Note: the PDK is modified. The flow below ran on IHP SG13G2 with a modified .lib file, in which the cells' delays, pin capacitances and power were randomly rescaled. The results are therefore not those of the original IHP SG13G2. The other PDK files (.lef, .gds, wire RC) are unchanged.

File: config.mk
export PLATFORM = ihp-sg13g2
export DESIGN_NAME = rf_writeback_queue_flat
export DESIGN_NICKNAME = d
export VERILOG_FILES = /design/src/rtl/rf_writeback_queue_if.sv /design/src/rtl/rf_writeback_queue.sv /design/src/flat_wrapper.sv
export SDC_FILE = /design/constraint.sdc
export NUM_CORES = 1
export LEC_CHECK = 0
export ABC_CLOCK_PERIOD_IN_PS = 6900
export BUFFER_PORTS_ARGS = -buffer_cell sg13g2_buf_2
export CAP_MARGIN = 15
export CORE_ASPECT_RATIO = 1.2
export CORE_MARGIN = 24
export CORE_UTILIZATION = 40
export DETAILED_ROUTE_END_ITERATION = 8
export GPL_ROUTABILITY_DRIVEN = 0
export GPL_TIMING_DRIVEN = 0
export LIB_FILES = /design/modified/sg13g2_stdcell_typ_1p20V_25C.lib
export PLACE_DENSITY_LB_ADDON = 0.1
export SYNTH_ARGS = -nofsm -noshare
export SYNTH_HDL_FRONTEND = slang
export SYNTH_SLANG_ARGS = --single-unit
File: constraint.sdc
create_clock -name clk -period 6.9 [get_ports clk]
set_clock_uncertainty 0.15 [all_clocks]
set_input_delay 0.69 -clock clk [delete_from_list [all_inputs] [get_ports clk]]
set_output_delay 0.69 -clock clk [all_outputs]
set_load 0.01 [all_outputs]
File: src/rtl/rf_writeback_queue_if.sv
// Signal bundle between the execute/memory producers, the register file read
// ports and the writeback queue. Clock and reset stay outside the bundle.
interface rf_writeback_queue_if #(
   parameter int unsigned DEPTH = 4,
   parameter int unsigned DW    = 8,
   parameter int unsigned AW    = 2
);
   localparam int unsigned CW = $clog2(DEPTH + 1);

   logic          alu_valid;
   logic [AW-1:0] alu_addr;
   logic [DW-1:0] alu_data;
   logic          ld_valid;
   logic [AW-1:0] ld_addr;
   logic [DW-1:0] ld_data;
   logic [AW-1:0] read_a;
   logic [AW-1:0] read_b;
   logic [DW-1:0] rf_a_data;
   logic [DW-1:0] rf_b_data;
   logic [DW-1:0] fwd_a_data;
   logic [DW-1:0] fwd_b_data;
   logic          write_enable;
   logic [AW-1:0] write_addr;
   logic [DW-1:0] write_data;
   logic          stall;
   logic          overflow;
   logic [CW-1:0] count;

   modport slave (
      input  alu_valid, alu_addr, alu_data, ld_valid, ld_addr, ld_data,
      input  read_a, read_b, rf_a_data, rf_b_data,
      output fwd_a_data, fwd_b_data, write_enable, write_addr, write_data,
      output stall, overflow, count
   );

   modport master (
      output alu_valid, alu_addr, alu_data, ld_valid, ld_addr, ld_data,
      output read_a, read_b, rf_a_data, rf_b_data,
      input  fwd_a_data, fwd_b_data, write_enable, write_addr, write_data,
      input  stall, overflow, count
   );
endinterface

File: src/rtl/rf_writeback_queue.sv
// Program-ordered write queue in front of the register file write port: up to two
// pushes (load, then ALU) per cycle, one drain per cycle, with read forwarding.
module rf_writeback_queue #(
   parameter int unsigned DEPTH = 4,
   parameter int unsigned DW    = 8,
   parameter int unsigned AW    = 2
) (
   input logic                  clk,
   input logic                  reset_n,
   rf_writeback_queue_if.slave  bus
);
   localparam int unsigned CW = $clog2(DEPTH + 1);
   localparam int unsigned PW = $clog2(DEPTH);

   logic [AW-1:0] addr_q [DEPTH];
   logic [DW-1:0] data_q [DEPTH];
   logic [PW-1:0] head_q, tail_q, tail_d, alu_slot;
   logic [CW-1:0] count_q, count_d;
   logic          overflow_q;

   logic          pop, ld_acc, alu_acc, drop;
   int unsigned   free_slots;
   logic [DW-1:0] fwd_a, fwd_b;
   logic [PW-1:0] idx;

   // Pointer arithmetic modulo DEPTH; k never exceeds DEPTH-1, so one fold suffices.
   function automatic logic [PW-1:0] wrap_add(input logic [PW-1:0] p, input int unsigned k);
      int unsigned s;
      s = 32'(p) + k;
      if (s >= DEPTH) s = s - DEPTH;
      return PW'(s);
   endfunction

   always_comb begin
      pop        = (count_q != '0);
      free_slots = DEPTH - 32'(count_q) + (pop ? 32'd1 : 32'd0);
      ld_acc     = bus.ld_valid && (free_slots >= 32'd1);
      // The load is older, so it claims a slot before the ALU result does.
      alu_acc    = bus.alu_valid && (free_slots >= (ld_acc ? 32'd2 : 32'd1));
      drop       = (bus.ld_valid && !ld_acc) || (bus.alu_valid && !alu_acc);
      alu_slot   = ld_acc ? wrap_add(tail_q, 1) : tail_q;
      tail_d     = wrap_add(tail_q, 32'(ld_acc) + 32'(alu_acc));
      count_d    = count_q + CW'(ld_acc) + CW'(alu_acc) - CW'(pop);
   end

   always_ff @(posedge clk or negedge reset_n) begin
      if (!reset_n) begin
         for (int i = 0; i < DEPTH; i++) begin
            addr_q[i] <= '0;
            data_q[i] <= '0;
         end
         head_q     <= '0;
         tail_q     <= '0;
         count_q    <= '0;
         overflow_q <= 1'b0;
      end else begin
         if (ld_acc) begin
            addr_q[tail_q] <= bus.ld_addr;
            data_q[tail_q] <= bus.ld_data;
         end
         if (alu_acc) begin
            addr_q[alu_slot] <= bus.alu_addr;
            data_q[alu_slot] <= bus.alu_data;
         end
         if (pop) head_q <= wrap_add(head_q, 1);
         tail_q  <= tail_d;
         count_q <= count_d;
         if (drop) overflow_q <= 1'b1;
      end
   end

   // Walk oldest to youngest so the youngest matching entry wins.
   always_comb begin
      fwd_a = bus.rf_a_data;
      fwd_b = bus.rf_b_data;
      idx   = '0;
      for (int unsigned i = 0; i < DEPTH; i++) begin
         idx = wrap_add(head_q, i);
         if (i < 32'(count_q)) begin
            if (addr_q[idx] == bus.read_a) fwd_a = data_q[idx];
            if (addr_q[idx] == bus.read_b) fwd_b = data_q[idx];
         end
      end
   end

   assign bus.fwd_a_data   = fwd_a;
   assign bus.fwd_b_data   = fwd_b;
   assign bus.write_enable = pop;
   assign bus.write_addr   = addr_q[head_q];
   assign bus.write_data   = data_q[head_q];
   assign bus.stall        = (count_q >= CW'(DEPTH - 1));
   assign bus.overflow     = overflow_q;
   assign bus.count        = count_q;
endmodule

File: src/flat_wrapper.sv
// flat-port wrapper written by rule: the top's interface ports become plain ports
module rf_writeback_queue_flat 
#(
   parameter int unsigned DEPTH = 4,
   parameter int unsigned DW    = 8,
   parameter int unsigned AW    = 2
)
  (clk, reset_n, bus_alu_valid, bus_alu_addr, bus_alu_data, bus_ld_valid, bus_ld_addr, bus_ld_data, bus_read_a, bus_read_b, bus_rf_a_data, bus_rf_b_data, bus_fwd_a_data, bus_fwd_b_data, bus_write_enable, bus_write_addr, bus_write_data, bus_stall, bus_overflow, bus_count);
  rf_writeback_queue_if #(.DEPTH(DEPTH), .DW(DW), .AW(AW)) bus_i ();
  input logic clk;
  input logic reset_n;
  input wire logic [$bits(bus_i.alu_valid)-1:0] bus_alu_valid;
  input wire logic [$bits(bus_i.alu_addr)-1:0] bus_alu_addr;
  input wire logic [$bits(bus_i.alu_data)-1:0] bus_alu_data;
  input wire logic [$bits(bus_i.ld_valid)-1:0] bus_ld_valid;
  input wire logic [$bits(bus_i.ld_addr)-1:0] bus_ld_addr;
  input wire logic [$bits(bus_i.ld_data)-1:0] bus_ld_data;
  input wire logic [$bits(bus_i.read_a)-1:0] bus_read_a;
  input wire logic [$bits(bus_i.read_b)-1:0] bus_read_b;
  input wire logic [$bits(bus_i.rf_a_data)-1:0] bus_rf_a_data;
  input wire logic [$bits(bus_i.rf_b_data)-1:0] bus_rf_b_data;
  output wire logic [$bits(bus_i.fwd_a_data)-1:0] bus_fwd_a_data;
  output wire logic [$bits(bus_i.fwd_b_data)-1:0] bus_fwd_b_data;
  output wire logic [$bits(bus_i.write_enable)-1:0] bus_write_enable;
  output wire logic [$bits(bus_i.write_addr)-1:0] bus_write_addr;
  output wire logic [$bits(bus_i.write_data)-1:0] bus_write_data;
  output wire logic [$bits(bus_i.stall)-1:0] bus_stall;
  output wire logic [$bits(bus_i.overflow)-1:0] bus_overflow;
  output wire logic [$bits(bus_i.count)-1:0] bus_count;
  assign bus_i.alu_valid = bus_alu_valid;
  assign bus_i.alu_addr = bus_alu_addr;
  assign bus_i.alu_data = bus_alu_data;
  assign bus_i.ld_valid = bus_ld_valid;
  assign bus_i.ld_addr = bus_ld_addr;
  assign bus_i.ld_data = bus_ld_data;
  assign bus_i.read_a = bus_read_a;
  assign bus_i.read_b = bus_read_b;
  assign bus_i.rf_a_data = bus_rf_a_data;
  assign bus_i.rf_b_data = bus_rf_b_data;
  assign bus_fwd_a_data = bus_i.fwd_a_data;
  assign bus_fwd_b_data = bus_i.fwd_b_data;
  assign bus_write_enable = bus_i.write_enable;
  assign bus_write_addr = bus_i.write_addr;
  assign bus_write_data = bus_i.write_data;
  assign bus_stall = bus_i.stall;
  assign bus_overflow = bus_i.overflow;
  assign bus_count = bus_i.count;
  rf_writeback_queue #(.DEPTH(DEPTH), .DW(DW), .AW(AW)) u_core (.clk(clk), .reset_n(reset_n), .bus(bus_i));
endmodule
File: ihp-sg13g2_excerpts/config.mk
# Some lines of ihp-sg13g2/config.mk
# A value set with ?= is a default, which the design's own settings replace.
export DONT_USE_CELLS += \
sg13g2_lgcp_1 \
sg13g2_sighold \
sg13g2_slgcp_1 \
sg13g2_dfrbp_2
export IO_PLACER_V ?= Metal2
export IO_PLACER_H ?= Metal3
export MIN_ROUTING_LAYER    ?= Metal2
export MAX_ROUTING_LAYER    ?= Metal5
File: ihp-sg13g2_excerpts/tech.lef
# Some lines of ihp-sg13g2/lef/sg13g2_tech.lef
LAYER Metal2
  TYPE ROUTING ;
  DIRECTION VERTICAL ;
  PITCH 0.48 ;
  WIDTH 0.20 ;
END Metal2
LAYER Metal3
  TYPE ROUTING ;
  DIRECTION HORIZONTAL ;
  PITCH 0.42 ;
  WIDTH 0.20 ;
END Metal3
LAYER Metal4
  TYPE ROUTING ;
  DIRECTION VERTICAL ;
  PITCH 0.48 ;
  WIDTH 0.20 ;
END Metal4
LAYER Metal5
  TYPE ROUTING ;
  DIRECTION HORIZONTAL ;
  PITCH 0.42 ;
  WIDTH 0.20 ;
END Metal5
# Some lines of ihp-sg13g2/lef/sg13g2_stdcell.lef
SITE CoreSite
  CLASS CORE ;
  SIZE 0.48 BY 3.78 ;
END CoreSite
File: ihp-sg13g2_excerpts/setRC.tcl
# Some lines of ihp-sg13g2/setRC.tcl
# Resistance in kohm and capacitance in pF, per um of wire. Final timing uses extracted values instead.
set_layer_rc -layer Metal2 -resistance 2.53519E-03 -capacitance 1.69121E-04
set_layer_rc -layer Metal3 -resistance 1.54329E-03 -capacitance 1.82832E-04
set_layer_rc -layer Metal4 -resistance 6.31424E-04 -capacitance 1.66454E-04
set_layer_rc -layer Metal5 -resistance 6.84051E-04 -capacitance 8.57431E-05
set_wire_rc -signal -resistance 2.07259E-03 -capacitance 1.73072E-04
set_wire_rc -clock -resistance 2.48603E-03 -capacitance 1.44812E-04
File: ihp-sg13g2_excerpts/modified/cells.lib
/* Modified .lib (not the original IHP SG13G2 values) */
/* An excerpt, not the whole library; the values are the modified ones that the flow read. Cells:
   for some kinds of gate, the type with the most total area after synthesis (run 1). Some cells of
   the worst setup path after synthesis (run 1) are included. Some of that path's arcs have their
   delay table, with only the index points near the path's slews and loads. Where several tables fit
   an arc's edges, the slowest sets its delay; tables that set no delay on this path are left out.
   Further tables are examples, with their first few index points only. Everything else is left out.
   */
/* /design/modified/sg13g2_stdcell_typ_1p20V_25C.lib (modified) */
library (sg13g2_stdcell_typ_1p20V_25C) {
  delay_model : table_lookup;
  capacitive_load_unit (1,pf);
  leakage_power_unit : "1pW";
  time_unit : "1ns";
  voltage_unit : "1V";
  nom_voltage : 1.2;
  power_lut_template (POWER_7x7ds1) {
    variable_1 : input_transition_time;
    variable_2 : total_output_net_capacitance;
  }
  lu_table_template (TIMING_DELAY_7x7ds1) {
    variable_1 : input_net_transition;
    variable_2 : total_output_net_capacitance;
  }
  power_lut_template (passive_POWER_7x1ds1) {
    variable_1 : input_transition_time;
  }
  cell (sg13g2_a221oi_1) {
    area : 14.5152;
    cell_leakage_power : 203.634;
    pin (Y) {
      direction : "output";
      function : "!((A1*A2)+(B1*B2)+C1)";
      max_capacitance : 0.3;
      timing () {
        related_pin : "A1";
        timing_sense : negative_unate;
        timing_type : combinational;
        cell_rise (TIMING_DELAY_7x7ds1) {
          index_1 ("0.0186, 0.0966, 0.174");
          index_2 ("0.001, 0.0234");
          values ( \
            "0.183679, 0.528642", \
            "0.232436, 0.581016", \
            "0.266275, 0.620495" \
          );
        }
      }
      internal_power () {
        related_pin : "C1";
        rise_power (POWER_7x7ds1) {
          index_1 ("0.0186, 0.0966");
          index_2 ("0.001, 0.0234, 0.039");
          values ( \
            "0.00656374, 0.00711407, 0.00711591", \
            "0.00631139, 0.00669316, 0.00675408" \
          );
        }
      }
    }
    pin (A1) {
      direction : "input";
      capacitance : 0.00261056;
    }
    pin (A2) {
      direction : "input";
      capacitance : 0.00264217;
    }
    pin (B1) {
      direction : "input";
      capacitance : 0.00257359;
    }
    pin (B2) {
      direction : "input";
      capacitance : 0.00265812;
    }
    pin (C1) {
      direction : "input";
      capacitance : 0.00251319;
    }
  }
  cell (sg13g2_and3_1) {
    area : 12.7008;
    cell_leakage_power : 197.994;
    pin (X) {
      direction : "output";
      function : "(A*B*C)";
      max_capacitance : 0.3;
      timing () {
        related_pin : "A";
        timing_sense : positive_unate;
        timing_type : combinational;
        cell_rise (TIMING_DELAY_7x7ds1) {
          index_1 ("0.0186, 0.0966, 0.174");
          index_2 ("0.001, 0.0234");
          values ( \
            "0.123164, 0.226746", \
            "0.166729, 0.271011", \
            "0.198443, 0.304828" \
          );
        }
      }
    }
    pin (A) {
      direction : "input";
      capacitance : 0.00291608;
    }
    pin (B) {
      direction : "input";
      capacitance : 0.00289157;
    }
    pin (C) {
      direction : "input";
      capacitance : 0.00290085;
    }
  }
  cell (sg13g2_buf_8) {
    area : 23.5872;
    cell_leakage_power : 1267.62;
    pin (X) {
      direction : "output";
      function : "A";
      max_capacitance : 2.4;
      timing () {
        related_pin : "A";
        timing_sense : positive_unate;
        timing_type : combinational;
        cell_rise (TIMING_DELAY_7x7ds1) {
          index_1 ("0.0186, 0.0966, 0.174");
          index_2 ("0.001, 0.1872");
          values ( \
            "0.0631336, 0.145443", \
            "0.105857, 0.189495", \
            "0.133652, 0.219509" \
          );
        }
      }
    }
    pin (A) {
      direction : "input";
      capacitance : 0.00779486;
    }
  }
  cell (sg13g2_dfrbpq_1) {
    area : 48.9888;
    cell_leakage_power : 857.667;
    pin (Q) {
      direction : "output";
      function : "IQ";
      max_capacitance : 0.3;
      timing () {
        related_pin : "CLK";
        timing_sense : non_unate;
        timing_type : rising_edge;
        cell_rise (TIMING_DELAY_7x7ds1) {
          index_1 ("0.0186, 0.0966");
          index_2 ("0.001, 0.0234, 0.039");
          values ( \
            "0.268857, 0.381076, 0.45558", \
            "0.333479, 0.446687, 0.52139" \
          );
        }
      }
    }
    pin (CLK) {
      direction : "input";
      capacitance : 0.0034344;
      internal_power () {
        rise_power (passive_POWER_7x1ds1) {
          index_1 ("0.0186, 0.0966");
          values ( \
            "0.0125934, 0.012153" \
          );
        }
      }
    }
    pin (D) {
      direction : "input";
      capacitance : 0.00176033;
    }
    pin (RESET_B) {
      direction : "input";
      capacitance : 0.00630746;
    }
    ff (IQ,IQN) {
      clear : "RESET_B'";
      clocked_on : "CLK";
      next_state : "D";
    }
  }
  cell (sg13g2_inv_1) {
    area : 5.4432;
    cell_leakage_power : 132.937;
    pin (Y) {
      direction : "output";
      function : "!(A)";
      max_capacitance : 0.3;
      timing () {
        related_pin : "A";
        timing_sense : negative_unate;
        timing_type : combinational;
        cell_rise (TIMING_DELAY_7x7ds1) {
          index_1 ("0.0186, 0.0966");
          index_2 ("0.001, 0.0234, 0.039");
          values ( \
            "0.0211816, 0.0874438, 0.131981", \
            "0.0410284, 0.1312, 0.177512" \
          );
        }
      }
    }
    pin (A) {
      direction : "input";
      capacitance : 0.00384238;
    }
  }
  cell (sg13g2_mux2_1) {
    area : 18.144;
    pin (X) {
      direction : "output";
      function : "(!S*A0)+(S*A1)";
      max_capacitance : 0.3;
      timing () {
        related_pin : "S";
        timing_sense : negative_unate;
        timing_type : combinational;
        when : "(A0 * !A1)";
        cell_fall (TIMING_DELAY_7x7ds1) {
          index_1 ("0.174, 0.3294");
          index_2 ("0.001, 0.0234");
          values ( \
            "0.309226, 0.414645", \
            "0.358051, 0.463621" \
          );
        }
      }
    }
    pin (A0) {
      direction : "input";
      capacitance : 0.00369813;
    }
    pin (A1) {
      direction : "input";
      capacitance : 0.00383653;
    }
    pin (S) {
      direction : "input";
      capacitance : 0.00671691;
    }
  }
  cell (sg13g2_mux4_1) {
    area : 38.1024;
    cell_leakage_power : 1287.98;
    pin (X) {
      direction : "output";
      function : "(A0*(!S0*!S1))+(A1*(S0*!S1))+(A2*(!S0*S1))+(A3*(S0*S1))";
      max_capacitance : 0.3;
      internal_power () {
        related_pin : "S1";
        rise_power (POWER_7x7ds1) {
          index_1 ("0.0186, 0.0966, 0.174");
          index_2 ("0.001, 0.0234");
          values ( \
            "0.0138318, 0.0143883", \
            "0.0143776, 0.0150516", \
            "0.0148834, 0.0153932" \
          );
        }
      }
    }
    pin (A0) {
      direction : "input";
      capacitance : 0.00370059;
    }
    pin (A1) {
      direction : "input";
      capacitance : 0.00367045;
    }
    pin (A2) {
      direction : "input";
      capacitance : 0.0036988;
    }
    pin (A3) {
      direction : "input";
      capacitance : 0.00378094;
    }
    pin (S0) {
      direction : "input";
      capacitance : 0.0109709;
    }
    pin (S1) {
      direction : "input";
      capacitance : 0.00667401;
    }
  }
  cell (sg13g2_nand3_1) {
    area : 9.072;
    cell_leakage_power : 185.704;
    pin (Y) {
      direction : "output";
      function : "!(A*B*C)";
      max_capacitance : 0.3;
      timing () {
        related_pin : "C";
        timing_sense : negative_unate;
        timing_type : combinational;
        cell_rise (TIMING_DELAY_7x7ds1) {
          index_1 ("0.0186, 0.0966, 0.174");
          index_2 ("0.001, 0.0234, 0.039");
          values ( \
            "0.0499047, 0.152472, 0.221711", \
            "0.0981882, 0.221951, 0.292632", \
            "0.126055, 0.278565, 0.35617" \
          );
        }
      }
    }
    pin (A) {
      direction : "input";
      capacitance : 0.00365731;
    }
    pin (B) {
      direction : "input";
      capacitance : 0.00382205;
    }
    pin (C) {
      direction : "input";
      capacitance : 0.00378355;
    }
  }
  cell (sg13g2_nor2_1) {
    area : 7.2576;
    cell_leakage_power : 190.724;
    pin (Y) {
      direction : "output";
      function : "!(A+B)";
      max_capacitance : 0.3;
      timing () {
        related_pin : "A";
        timing_sense : negative_unate;
        timing_type : combinational;
        cell_rise (TIMING_DELAY_7x7ds1) {
          index_1 ("0.0186, 0.0966, 0.174");
          index_2 ("0.001, 0.0234");
          values ( \
            "0.0734088, 0.302605", \
            "0.114819, 0.35707", \
            "0.137319, 0.404593" \
          );
        }
      }
    }
    pin (A) {
      direction : "input";
      capacitance : 0.0031319;
    }
    pin (B) {
      direction : "input";
      capacitance : 0.00300663;
    }
  }
  cell (sg13g2_o21ai_1) {
    area : 9.072;
    cell_leakage_power : 339.395;
    pin (Y) {
      direction : "output";
      function : "!((A1+A2)*B1)";
      max_capacitance : 0.3;
      timing () {
        related_pin : "B1";
        timing_sense : negative_unate;
        timing_type : combinational;
        when : "(!A1 * A2)";
        cell_rise (TIMING_DELAY_7x7ds1) {
          index_1 ("0.0186, 0.0966");
          index_2 ("0.001, 0.0234");
          values ( \
            "0.03722, 0.147485", \
            "0.0709886, 0.209104" \
          );
        }
      }
    }
    pin (A1) {
      direction : "input";
      capacitance : 0.00357384;
    }
    pin (A2) {
      direction : "input";
      capacitance : 0.00354104;
    }
    pin (B1) {
      direction : "input";
      capacitance : 0.00340221;
    }
  }
  cell (sg13g2_or3_1) {
    area : 12.7008;
    cell_leakage_power : 173.131;
    pin (X) {
      direction : "output";
      function : "(A+B+C)";
      max_capacitance : 0.3;
      timing () {
        related_pin : "A";
        timing_sense : positive_unate;
        timing_type : combinational;
        cell_rise (TIMING_DELAY_7x7ds1) {
          index_1 ("0.0186, 0.0966, 0.174");
          index_2 ("0.001, 0.0234");
          values ( \
            "0.0768221, 0.157314", \
            "0.125476, 0.206438", \
            "0.158554, 0.240816" \
          );
        }
      }
    }
    pin (A) {
      direction : "input";
      capacitance : 0.00228292;
    }
    pin (B) {
      direction : "input";
      capacitance : 0.00222431;
    }
    pin (C) {
      direction : "input";
      capacitance : 0.00211471;
    }
  }
  cell (sg13g2_xnor2_1) {
    area : 14.5152;
    cell_leakage_power : 270.726;
    pin (Y) {
      direction : "output";
      function : "!(A^B)";
      max_capacitance : 0.3;
      timing () {
        related_pin : "B";
        timing_sense : positive_unate;
        timing_type : combinational;
        when : "A";
        cell_fall (TIMING_DELAY_7x7ds1) {
          index_1 ("0.0966, 0.174");
          index_2 ("0.001, 0.0234");
          values ( \
            "0.111235, 0.211454", \
            "0.13348, 0.234938" \
          );
        }
      }
    }
    pin (A) {
      direction : "input";
      capacitance : 0.0062964;
    }
    pin (B) {
      direction : "input";
      capacitance : 0.00569891;
    }
  }
}
Results with the modified .lib:
## Use of the excerpt's cells after synthesis (run 1)

Cells by type:

| cell type | number | total area (sq um) |
|---|---|---|
| dfrbpq_1 | 48 | 2351.5 |
| mux4_1 | 24 | 914.5 |
| mux2_1 | 40 | 725.8 |
| a221oi_1 | 39 | 566.1 |
| nand3_1 | 52 | 471.7 |
| and3_1 | 23 | 292.1 |
| o21ai_1 | 30 | 272.2 |
| xnor2_1 | 18 | 261.3 |
| or3_1 | 20 | 254.0 |
| buf_8 | 10 | 235.9 |
| inv_1 | 43 | 234.1 |
| nor2_1 | 5 | 36.3 |
| other types (20) | 207 | 1955.2 |
| all cells | 559 | 8570.5 |

## Worst setup path after synthesis (run 1), arc by arc

Ideal clock, no wire load.

| launch | value |
|---|---|
| kind | reg2out |
| launch clock arrival | 0.0000 ns |

Arcs:

| cell type | arc | edge in and out | input slew (ns) | fanout | load capacitance (pF) | arc delay (ns) |
|---|---|---|---|---|---|---|
| dfrbpq_1 | CLK->Q | rise->rise | 0.0000 | 1 | 0.0158 | 0.3273 |
| buf_16 | A->X | rise->rise | 0.1270 | 5 | 0.0602 | 0.1302 |
| buf_8 | A->X | rise->rise | 0.0380 | 10 | 0.0979 | 0.1167 |
| mux4_1 | S1->X | rise->fall | 0.0698 | 2 | 0.0114 | 0.2667 |
| xnor2_1 | B->Y | fall->fall | 0.1024 | 1 | 0.0036 | 0.1247 |
| nand3_1 | C->Y | fall->rise | 0.0552 | 1 | 0.0035 | 0.0852 |
| buf_4 | A->X | rise->rise | 0.0654 | 7 | 0.0428 | 0.1472 |
| buf_1 | A->X | rise->rise | 0.0678 | 10 | 0.0452 | 0.2233 |
| mux2_1 | S->X | rise->fall | 0.2167 | 1 | 0.0033 | 0.3335 |
| o21ai_1 | B1->Y | fall->rise | 0.0641 | 1 | 0.0100 | 0.1078 |

| end of the path | value |
|---|---|
| arrival | 1.8627 ns |
| data required time | 6.0600 ns |
| setup slack | 4.1973 ns |

Results with the modified .lib:
==> run summary, run 1 <==
CP max-delay cell - buf_1
Net Count, Synth - 603
Leading post-synthesis cells by instance count - nand3_1 (52), dfrbpq_1 (48), inv_1 (43), mux2_1 (40), a221oi_1 (39)
Share of layout cells above drive strength 1 - 0.175
Setup crit start kind - flip-flop
Switch Pwr - 1100 µW
Cell-by-cell trace of the critical path - buf_16, buf_8, buf_1, buf_4, buf_1, buf_2, buf_1, buf_1, buf_1, o21ai_1, mux2_1, o21ai_1, buf_2
Final setup TNS - 0 ps
Final HPWL DP - 21.4 mm
Synth area leaders - dfrbpq_1 (27%), mux4_1 (11%), mux2_1 (8.5%)
Max-slew headroom - 0.798
Total number of vias - 5134
CTS Buf Count - 9
Tcrit/Tclk final - 0.619
R2R Path Start - u_core.head_q[0]$_DFFE_PN0P_
DRT Pass-1 Iters - 5
Crit path arrival time - 3430 ps
Top-area cell type share of the netlist area - 0.274
Setup bufs post-CTS - 0
Power per Cell Area - 320 mW/mm²
Clock Latency Late Sink - 200 ps
Clock slew at reported path FFs - 40 ps
Cell taking the most area after synthesis - dfrbpq_1
Num ports - 76
Largest fanout on the critical path - 8
VDD IR-drop max - 0.00335 V
Starting Density - 0.414
Cells after Synth - 559
H-tree depth - 3
Clock tree sinks - 48
Remaining routing DRC violations - 0
FF+latch count, synth - 48
Status - completed
Syn avg cell area - 15.3 µm²
PortBufs - 70
Final Setup Violations - 0
Number of library cell types mapped by synthesis - 32
Seq/Total Area, Yosys - 0.274
Net Sw Frac - 0.349
Post-CTS sizing - 0
Final hold violations - 0
Actual slew at the worst max-slew pin - 507 ps
Area growth syn-to-layout - 15.1%
# fillers - 1289
Min Tclk post-route - 4270 ps
Cell mode on critical path - buf_1
Die Area - 0.0378 mm²
CP max stage delay - 430 ps
Overall Global Routing Usage - 0.0876
Hold_buf cts - 0
First-pass GRT wire length - 36.2 mm
Post-synthesis instance area - 0.00857 mm²
DR WL/cell - 35.1 µm
Via-to-Cell Ratio - 7.34
Unrepaired setup endpoints after global routing - false
Maximum capacitance violations - 0
Final #Nets - 745
Die Width - 182 µm
Worst path required time - 6060 ps
Largest net degree at the start of global routing - 9
Cell family with most CP delay - buffers and inverters
CP Capture Type - primary output
TritonCTS clock tree - done
Leak - 1.50 µW
Initial antenna violation count - 0
Main synth FF type - dfrbpq_1
Internal power - 2050 µW
Drt total wl - 24.5 mm
First DRT Iteration DRCs - 385
Tightest Hold Check Type - flip-flop to flip-flop
Clock network power share - 0.072
Sequential power share - 0.231
Height of the chip - 208 µm
Deepest clock path buffer count - 2
Tapcell count - 0
Core Region - 0.0207 mm²
Combinational power share - 0.697
Setup CP Type - flip-flop to primary output
CTS root buf - buf_8
CP Buf/Inv Count - 10
N_diodes - 0
Vias in the first global route - 5001
Slew Viols, Final - 0
Antenna Violating Nets Remaining - 0
Hold_sp - u_core.bus.overflow$_DFFE_PN0P_
Grt ovf - 0
Most numerous cell in the Yosys netlist - nand3_1
Max-fanout violation count - 0
Site row count - 41
Final Non-Filler Cells - 699
DP Cell Count - 690
Crit. Startpoint - u_core.head_q[0]$_DFFE_PN0P_
Ys Warns - 1
FMAX - 234 MHz
cell usage in the layout (no fill, tap or decap):
cell type,netlist,final
nand2b_1,10,10
nand3b_1,1,1
and2_1,30,30
nand2_1,35,35
and4_1,2,2
buf_2,25,95
and3_1,23,23
or3_1,20,20
or2_1,1,1
a21oi_1,5,5
or2_2,1,1
nand3_1,52,52
a22oi_1,20,20
buf_1,28,89
a21o_1,4,4
xnor2_1,18,18
a21oi_2,1,1
dfrbpq_1,48,48
buf_4,3,3
xor2_1,1,1
nor2_1,5,5
mux4_1,24,24
buf_8,10,19
buf_16,1,1
o21ai_1,30,30
a221oi_1,39,39
nand4_1,32,32
nor3_1,2,2
inv_1,43,43
nor2_2,2,2
mux2_1,40,40
nor2b_1,3,3
logic make-up (layout without fill, tap and decap cells):
kind of cell,Yosys count,count (layout),share of synthesized area
AND/OR/NAND/NOR,219,219,0.251
flip-flops,48,48,0.274
multiplexers,64,64,0.191
AO/OA/AOI/OAI,99,99,0.136
XOR/XNOR,19,19,0.0322
buffers and inverters,110,250,0.115
per-stage QoR:
step | total power (µW) | worst slack (ps) | area (µm²) | util | hold slack (ps)
detailed placement | 2920 | 2850 | 9650 | 0.467 | 342
finish | 3150 | 2630 | 9860 | 0.477 | 351
CTS | 3150 | 2600 | 9860 | 0.477 | 362
global route | 3320 | 2360 | 9860 | 0.477 | 382
global placement | 2750 | 3880 | 9210 | 0.445 | 325
floorplan | 2260 | 4200 | 8570 | - | 359
power groups by stage:
stage	Clock (µW)	Combinational (µW)	Sequential [µW]
after floorplan	0	1560	702
after global placement	0	2030	727
after detailed placement	0	2190	733
after CTS	229	2200	728
after global routing	239	2340	743
final	226	2200	728
worst paths after layout:
path	end	slack [ps]	cells past startpoint
setup / recovery	bus_fwd_b_data[5]	2630	13
hold / removal	u_core.bus.overflow$_DFFE_PN0P_	350	1
setup reg to reg	u_core.head_q[1]$_DFFE_PN0P_	3720	11
hold reg to reg	u_core.bus.overflow$_DFFE_PN0P_	350	1
max in group asynchronous	u_core.data_q[0]$_DFF_PN0_	5300	3
min in group asynchronous	u_core.data_q[1]$_DFF_PN0_	850	2
cell type report:
| class | instances | area (µm²) | area share |
|---|---|---|---|
| sequential | 48 | 2350 | 0.238 |
| multi-input combinational | 401 | 5230 | 0.530 |
| buffer | 67 | 755 | 0.0765 |
| inverter | 43 | 234 | 0.0237 |
| timing repair buffer | 131 | 1080 | 0.109 |
| clock buffer | 9 | 212 | 0.0215 |
routing by layer:
layer   share of wire  global-route usage  routed length, µm  vias up
Metal1              -                   -                  -     2430
Metal2           0.49               0.234              12100     2392
Metal3           0.40               0.121               9890      312
Metal4           0.10              0.0117               2540        0
Metal5              0                   0                  0        -
state kept, by name, summed over array words and instances (netlist names):
register and flops:
u_core.data_q 32, u_core.addr_q 8, u_core.bus.count 3, u_core.head_q 2, u_core.tail_q 2, u_core.bus.overflow 1
(Power assumes the default switching activity.)
==> run 2: changes to the inputs <==
--- a/config.mk
+++ b/config.mk
@@ -5,7 +5,7 @@
 export SDC_FILE = /design/constraint.sdc
 export NUM_CORES = 1
 export LEC_CHECK = 0
-export ABC_CLOCK_PERIOD_IN_PS = 6900
+export ABC_CLOCK_PERIOD_IN_PS = 3670
 export BUFFER_PORTS_ARGS = -buffer_cell sg13g2_buf_2
 export CAP_MARGIN = 15
 export CORE_ASPECT_RATIO = 1.2
==> constraint.sdc (replaced) <==
create_clock -name clk -period 3.67 [get_ports clk]
set_clock_uncertainty 0.15 [all_clocks]
set_input_delay 0.367 -clock clk [delete_from_list [all_inputs] [get_ports clk]]
set_output_delay 0.367 -clock clk [all_outputs]
set_load 0.01 [all_outputs]
Results with the modified .lib:
==> run 2 against run 1 <==
- combinational power grew 87%
- total power grew 88%
- core utilization grew 0.061 points
- via count shrank 1.3%
- final cell count is the same
- die area is the same
- clock power grew 87%
- critical path type unchanged
==> run summary, run 2 (synthesis gave the netlist of run 1 again) <==
Remaining routing DRC violations - 0 (unchanged)
Unrepaired setup endpoints after global routing - false
Leak - 1.50 µW (about the same)
Final HPWL DP - 21.4 mm (unchanged)
Net Sw Frac - 0.348 (-0.00115)
Final hold slack - 335 ps (-16.5 ps)
Clock Latency Late Sink - 200 ps (about the same)
Tapcell count - 0 (unchanged)
CTS Buf Count - 9 (unchanged)
Final #Nets - 745 (unchanged)
CP max stage delay - 360 ps (-70 ps)
Slew Viols, Final - 0 (unchanged)
Power per Cell Area - 599 mW/mm² (+87%)
DP Cell Count - 690 (unchanged)
PortBufs - 70 (unchanged)
Site row count - 41 (unchanged)
Switch Pwr - 2060 µW (+87%)
Drt total wl - 24.4 mm (-0.35%)
Cell-by-cell trace of the critical path - buf_16, buf_8, buf_2, buf_4, buf_4, buf_2, buf_1, buf_1, buf_1, o21ai_1, mux2_1, o21ai_1, buf_2
N_diodes - 0 (unchanged)
Area growth syn-to-layout - 15.2%
Min Tclk post-route - 3420 ps
Internal power - 3860 µW (+88%)
Setup bufs post-CTS - 0 (unchanged)
Commonest non-fill, non-tap cell in the layout - buf_2
Starting Density - 0.414 (unchanged)
CP Capture Type - primary output
Deepest clock path buffer count - 2 (unchanged)
TritonCTS clock tree - done
Grt ovf - 0 (unchanged)
First DRT Iteration DRCs - 390 (+1.3%)
Die Width - 182 µm (unchanged)
Max FFs per register - 32 (unchanged)
Via-to-Cell Ratio - 7.25 (-1.3%)
CP max-delay cell - dfrbpq_1
Post-CTS sizing - 2 (+2)
Top reg by flops - u_core.data_q
Actual slew at the worst max-slew pin - 420 ps (-86.6 ps)
DR WL/cell - 35.0 µm (-0.35%)
CTS root buf - buf_8
Worst path required time - 3150 ps (-2910 ps)
# fillers - 1289 (unchanged)
Setup crit start kind - flip-flop
Tcrit/Tclk final - 0.933
Die Area - 0.0378 mm² (unchanged)
Core Region - 0.0207 mm² (unchanged)
Num ports - 76 (unchanged)
Initial antenna violation count - 0 (unchanged)
Status - completed
H-tree depth - 3 (unchanged)
VDD IR-drop max - 0.00624 V (+86%)
Overall Global Routing Usage - 0.0876 (unchanged)
Max-fanout violation count - 0 (unchanged)
Max-slew headroom - 0.832 (+0.0345)
First-pass GRT wire length - 36.2 mm (about the same)
Worst slack at placement - -57.5 ps (-2910 ps)
Final Non-Filler Cells - 699 (unchanged)
Largest fanout on the critical path - 8 (unchanged)
Clock slew at reported path FFs - 30 ps (about the same)
Tightest Hold Check Type - input pin to flip-flop
Clock tree sinks - 48 (unchanged)
Clock network power share - 0.072 (about the same)
Hold_buf cts - 0 (unchanged)
Maximum capacitance violations - 0 (unchanged)
Sequential power share - 0.231 (about the same)
Share of layout cells above drive strength 1 - 0.180 (+0.00572)
Most frequent cells in the layout - buf_2 (98), buf_1 (85), nand3_1 (52), dfrbpq_1 (48), inv_1 (43)
Layout Utilization - 0.477 (+0.000614)
Final Setup Violations - 0 (unchanged)
Vias in the first global route - 5007 (+0.12%)
Final setup TNS - 0 ps (unchanged)
Final hold violations - 0 (unchanged)
Setup CP Type - flip-flop to primary output
DRT Pass-1 Iters - 5 (unchanged)
Height of the chip - 208 µm (unchanged)
Largest net degree at the start of global routing - 9 (unchanged)
Total number of vias - 5066 (-1.3%)
Antenna Violating Nets Remaining - 0 (unchanged)
FMAX - 292 MHz
Combinational power share - 0.697 (about the same)
Worst setup margin - 247 ps (-2380 ps)
Crit path arrival time - 2910 ps (-520 ps)
==> run 2: cell count changes in the layout (fill, tap and decap cells not counted) <==
cell	change
buf_4	+1
buf_1	-4
buf_2	+3
==> run 2: area by class of cell <==
type / count / area, µm² / share of cell area
Buffer: 67 / 755 / 0.0764
Timing Repair Buffer: 131 / 1090 / 0.110
Clock buffer: 9 / 212 / 0.0215
Inverter: 43 / 234 / 0.0237
Multi-Input combinational cell: 401 / 5230 / 0.530
Sequential cell: 48 / 2350 / 0.238
==> run 2: worst paths after layout <==
kind	from	cells past startpoint	endpoint	slack [ps]
min	bus_alu_data[7]	3	u_core.data_q[7]$_DFF_PN0_	330
max in group asynchronous	reset_n	3	u_core.data_q[0]$_DFF_PN0_	2410
max reg2reg	u_core.bus.count[1]$_DFF_PN0_	10	u_core.data_q[4]$_DFF_PN0_	810
min reg2reg	u_core.bus.overflow$_DFFE_PN0P_	1	u_core.bus.overflow$_DFFE_PN0P_	350
min in group asynchronous	reset_n	2	u_core.data_q[1]$_DFF_PN0_	520
max	u_core.head_q[0]$_DFFE_PN0P_	13	bus_fwd_b_data[0]	250
==> run 2: power groups by stage <==
stage | clock [µW] | combinational, µW | sequential (µW)
after floorplan | 0 | 2940 | 1320
after global placement | 0 | 3810 | 1370
after detailed placement | 0 | 4120 | 1380
after CTS | 430 | 4130 | 1370
after global routing | 450 | 4400 | 1400
final | 423 | 4120 | 1370
==> run 2: worst max-delay path: cells and delay by family, from the launching register on <==
kind	cells	cell delay (ps)
muxes	1	260
AOI/OAI and AO/OA	2	310
buffers and inverters	10	1770
DFF	1	360
==> run 2: per-layer routing <==
| metal | share of wire | global-route usage | wire (µm) | up-vias |
|---|---|---|---|---|
| Metal1 | - | - | - | 2430 |
| Metal2 | 0.49 | 0.234 | 11900 | 2339 |
| Metal3 | 0.40 | 0.121 | 9810 | 295 |
| Metal4 | 0.11 | 0.0117 | 2720 | 2 |
| Metal5 | 0.00098 | 0 | 24 | - |
==> run 2: metrics by stage <==
stage          cell area [µm²]  total power (µW)
2_1_floorplan             8570              4260
3_5_place_dp              9650              5500
3_3_place_gp              9210              5180
6_report                  9870              5910
5_1_grt                   9870              6250
4_1_cts                   9860              5930
==> run 3: changes to the inputs <==
--- a/config.mk
+++ b/config.mk
@@ -15,6 +15,7 @@
 export GPL_ROUTABILITY_DRIVEN = 0
 export GPL_TIMING_DRIVEN = 0
 export LIB_FILES = /design/modified/sg13g2_stdcell_typ_1p20V_25C.lib
+export MAX_ROUTING_LAYER = Metal4
 export PLACE_DENSITY_LB_ADDON = 0.1
 export SYNTH_ARGS = -nofsm -noshare
 export SYNTH_HDL_FRONTEND = slang
Results with the modified .lib:
==> run 3 against run 2 <==
- total power grew 0.26%
- sequential power hardly changed
- sequential cell count is the same
- register-to-register slack worse by 20 ps
- clock power barely moved
- critical path depth did not move
- final cell count is the same
- count of clock-buffer cells in the layout unchanged
- die area did not move
- via count up 0.73%
- critical endpoint unchanged
- highest routed layer is now Metal4
==> run summary, run 3 (synthesis gave the netlist of run 1 again) <==
Max FFs per register - 32 (unchanged)
Tightest Hold Check Type - input pin to flip-flop
Remaining routing DRC violations - 0 (unchanged)
Clock Latency Late Sink - 200 ps (about the same)
Status - completed
Setup CP Type - flip-flop to primary output
CP max stage delay - 360 ps (about the same)
Drt total wl - 24.5 mm (+0.36%)
Slew Viols, Final - 0 (unchanged)
Vias in the first global route - 5037 (+0.60%)
Max-slew headroom - 0.834 (+0.00123)
Area occupied by multi-input gates - 0.00523 mm² (unchanged)
Tapcell count - 0 (unchanged)
CTS Buf Count - 9 (unchanged)
Antenna Violating Nets Remaining - 0 (unchanged)
Leak - 1.50 µW (unchanged)
DP Cell Count - 690 (unchanged)
Sequential Area - 0.00235 mm² (unchanged)
Core Region - 0.0207 mm² (unchanged)
H-tree depth - 3 (unchanged)
CP max-delay cell - dfrbpq_1
Crit path arrival time - 2920 ps (about the same)
N_diodes - 0 (unchanged)
PortBufs - 70 (unchanged)
Unrepaired setup endpoints after global routing - false
First DRT Iteration DRCs - 419 (+7.4%)
Final #Nets - 745 (unchanged)
Die Width - 182 µm (unchanged)
CTS root buf - buf_8
Largest net degree at the start of global routing - 9 (unchanged)
Cell-by-cell trace of the critical path - buf_16, buf_8, buf_2, buf_4, buf_4, buf_2, buf_1, buf_1, buf_1, o21ai_1, mux2_1, o21ai_1, buf_2
Deepest clock path buffer count - 2 (unchanged)
Top reg by flops - u_core.data_q
WL Metal3 - 9.90 mm (+0.91%)
Clock slew at reported path FFs - 40 ps (about the same)
Setup crit start kind - flip-flop
VDD IR-drop max - 0.00624 V (about the same)
Starting Density - 0.414 (unchanged)
Die Area - 0.0378 mm² (unchanged)
Final Non-Filler Cells - 699 (unchanged)
Actual slew at the worst max-slew pin - 417 ps (-3.08 ps)
Tcrit/Tclk final - 0.935 (+0.00281)
Site row count - 41 (unchanged)
Maximum capacitance violations - 0 (unchanged)
Initial antenna violation count - 0 (unchanged)
Max-fanout violation count - 0 (unchanged)
Min Tclk post-route - 3430 ps (+10.3 ps)
Total number of vias - 5103 (+0.73%)
Area growth syn-to-layout - 15.2% (unchanged)
Worst path required time - 3150 ps (about the same)
# fillers - 1289 (unchanged)
Largest fanout on the critical path - 8 (unchanged)
Final HPWL DP - 21.4 mm (unchanged)
First-pass GRT wire length - 36.2 mm (+0.18%)
Final hold slack - 334 ps (-0.262 ps)
Num ports - 76 (unchanged)
Cell family with most CP delay - buffers and inverters
Via-to-Cell Ratio - 7.30 (+0.73%)
Grt ovf - 0 (unchanged)
CP Capture Type - primary output
Metal4 routed WL - 2.60 mm (-4.3%)
FMAX - 291 MHz (-0.30%)
DRT Pass-1 Iters - 4 (-1)
Share of layout cells above drive strength 1 - 0.180 (unchanged)
Most frequent cells in the layout - buf_2 (98), buf_1 (85), nand3_1 (52), dfrbpq_1 (48), inv_1 (43)
Commonest non-fill, non-tap cell in the layout - buf_2
Power per Cell Area - 600 mW/mm² (+0.26%)
CP Buf/Inv Count - 10 (unchanged)
Final hold violations - 0 (unchanged)
Final Setup Violations - 0 (unchanged)
DR WL/cell - 35.1 µm (+0.36%)
Clock tree sinks - 48 (unchanged)
DRT Metal2 WL - 12.0 mm (+1.2%)
Overall Global Routing Usage - 0.122 (+0.0344)
TritonCTS clock tree - done
Height of the chip - 208 µm (unchanged)
-- run 3: layout make-up --
class,count,share of cell area
multi-input cells,401,0.530
flip-flops and latches,48,0.238
repair buffers,131,0.110
plain buffers,67,0.0764
inverters,43,0.0237
clock buffers,9,0.0215
-- run 3: per-stage QoR --
stage               worst slack (ps)  power, µW   util  cell area [µm²]  setup TNS (ps)
detailed placement             -57.5       5500  0.467             9650            -524
floorplan                       1290       4260      -             8570               0
global placement                 968       5180  0.445             9210               0
global route                    5.19       6240  0.477             9870               0
finish                           237       5930  0.477             9870               0
CTS                              103       5930  0.477             9860               0
-- run 3: what timing repair did --
action,in CTS,in global routing
endpoints found under the setup margin,16,14
setup buffers,0,0
hold buffers,0,0
gates resized for setup,2,3
-- run 3: final timing paths --
check / startpoint / endpoint / slack [ps] / cells after the start
max: u_core.head_q[0]$_DFFE_PN0P_ / bus_fwd_b_data[0] / 240 / 13
min: bus_alu_data[7] / u_core.data_q[7]$_DFF_PN0_ / 330 / 3
max reg2reg: u_core.bus.count[1]$_DFF_PN0_ / u_core.data_q[4]$_DFF_PN0_ / 790 / 10
min reg2reg: u_core.bus.overflow$_DFFE_PN0P_ / u_core.bus.overflow$_DFFE_PN0P_ / 350 / 1
max in group asynchronous: reset_n / u_core.addr_q[1]$_DFF_PN0_ / 2410 / 3
min in group asynchronous: reset_n / u_core.data_q[1]$_DFF_PN0_ / 530 / 2
-- run 3: where the power goes --
group	switching, µW	internal, µW
Combinational	1760	2380
Clock	142	281
Sequential	173	1190
Total	2070	3860
-- run 3: worst reg2reg max path: stages (launching register included) --
cell      delay [ps]
dfrbpq_1         340
buf_8            110
buf_1            170
nand3b_1         220
buf_8            130
nand3_1          350
a21oi_2          360
buf_2            210
buf_1            260
nand3_1          240
nand2_1           90
-- run 3: per-layer routing --
layer / share of wire / vias up / GRT usage
Metal5: 0 / - / -
Metal4: 0.11 / 0 / 0.0117
Metal1: - / 2428 / -
Metal2: 0.49 / 2354 / 0.234
Metal3: 0.40 / 321 / 0.121
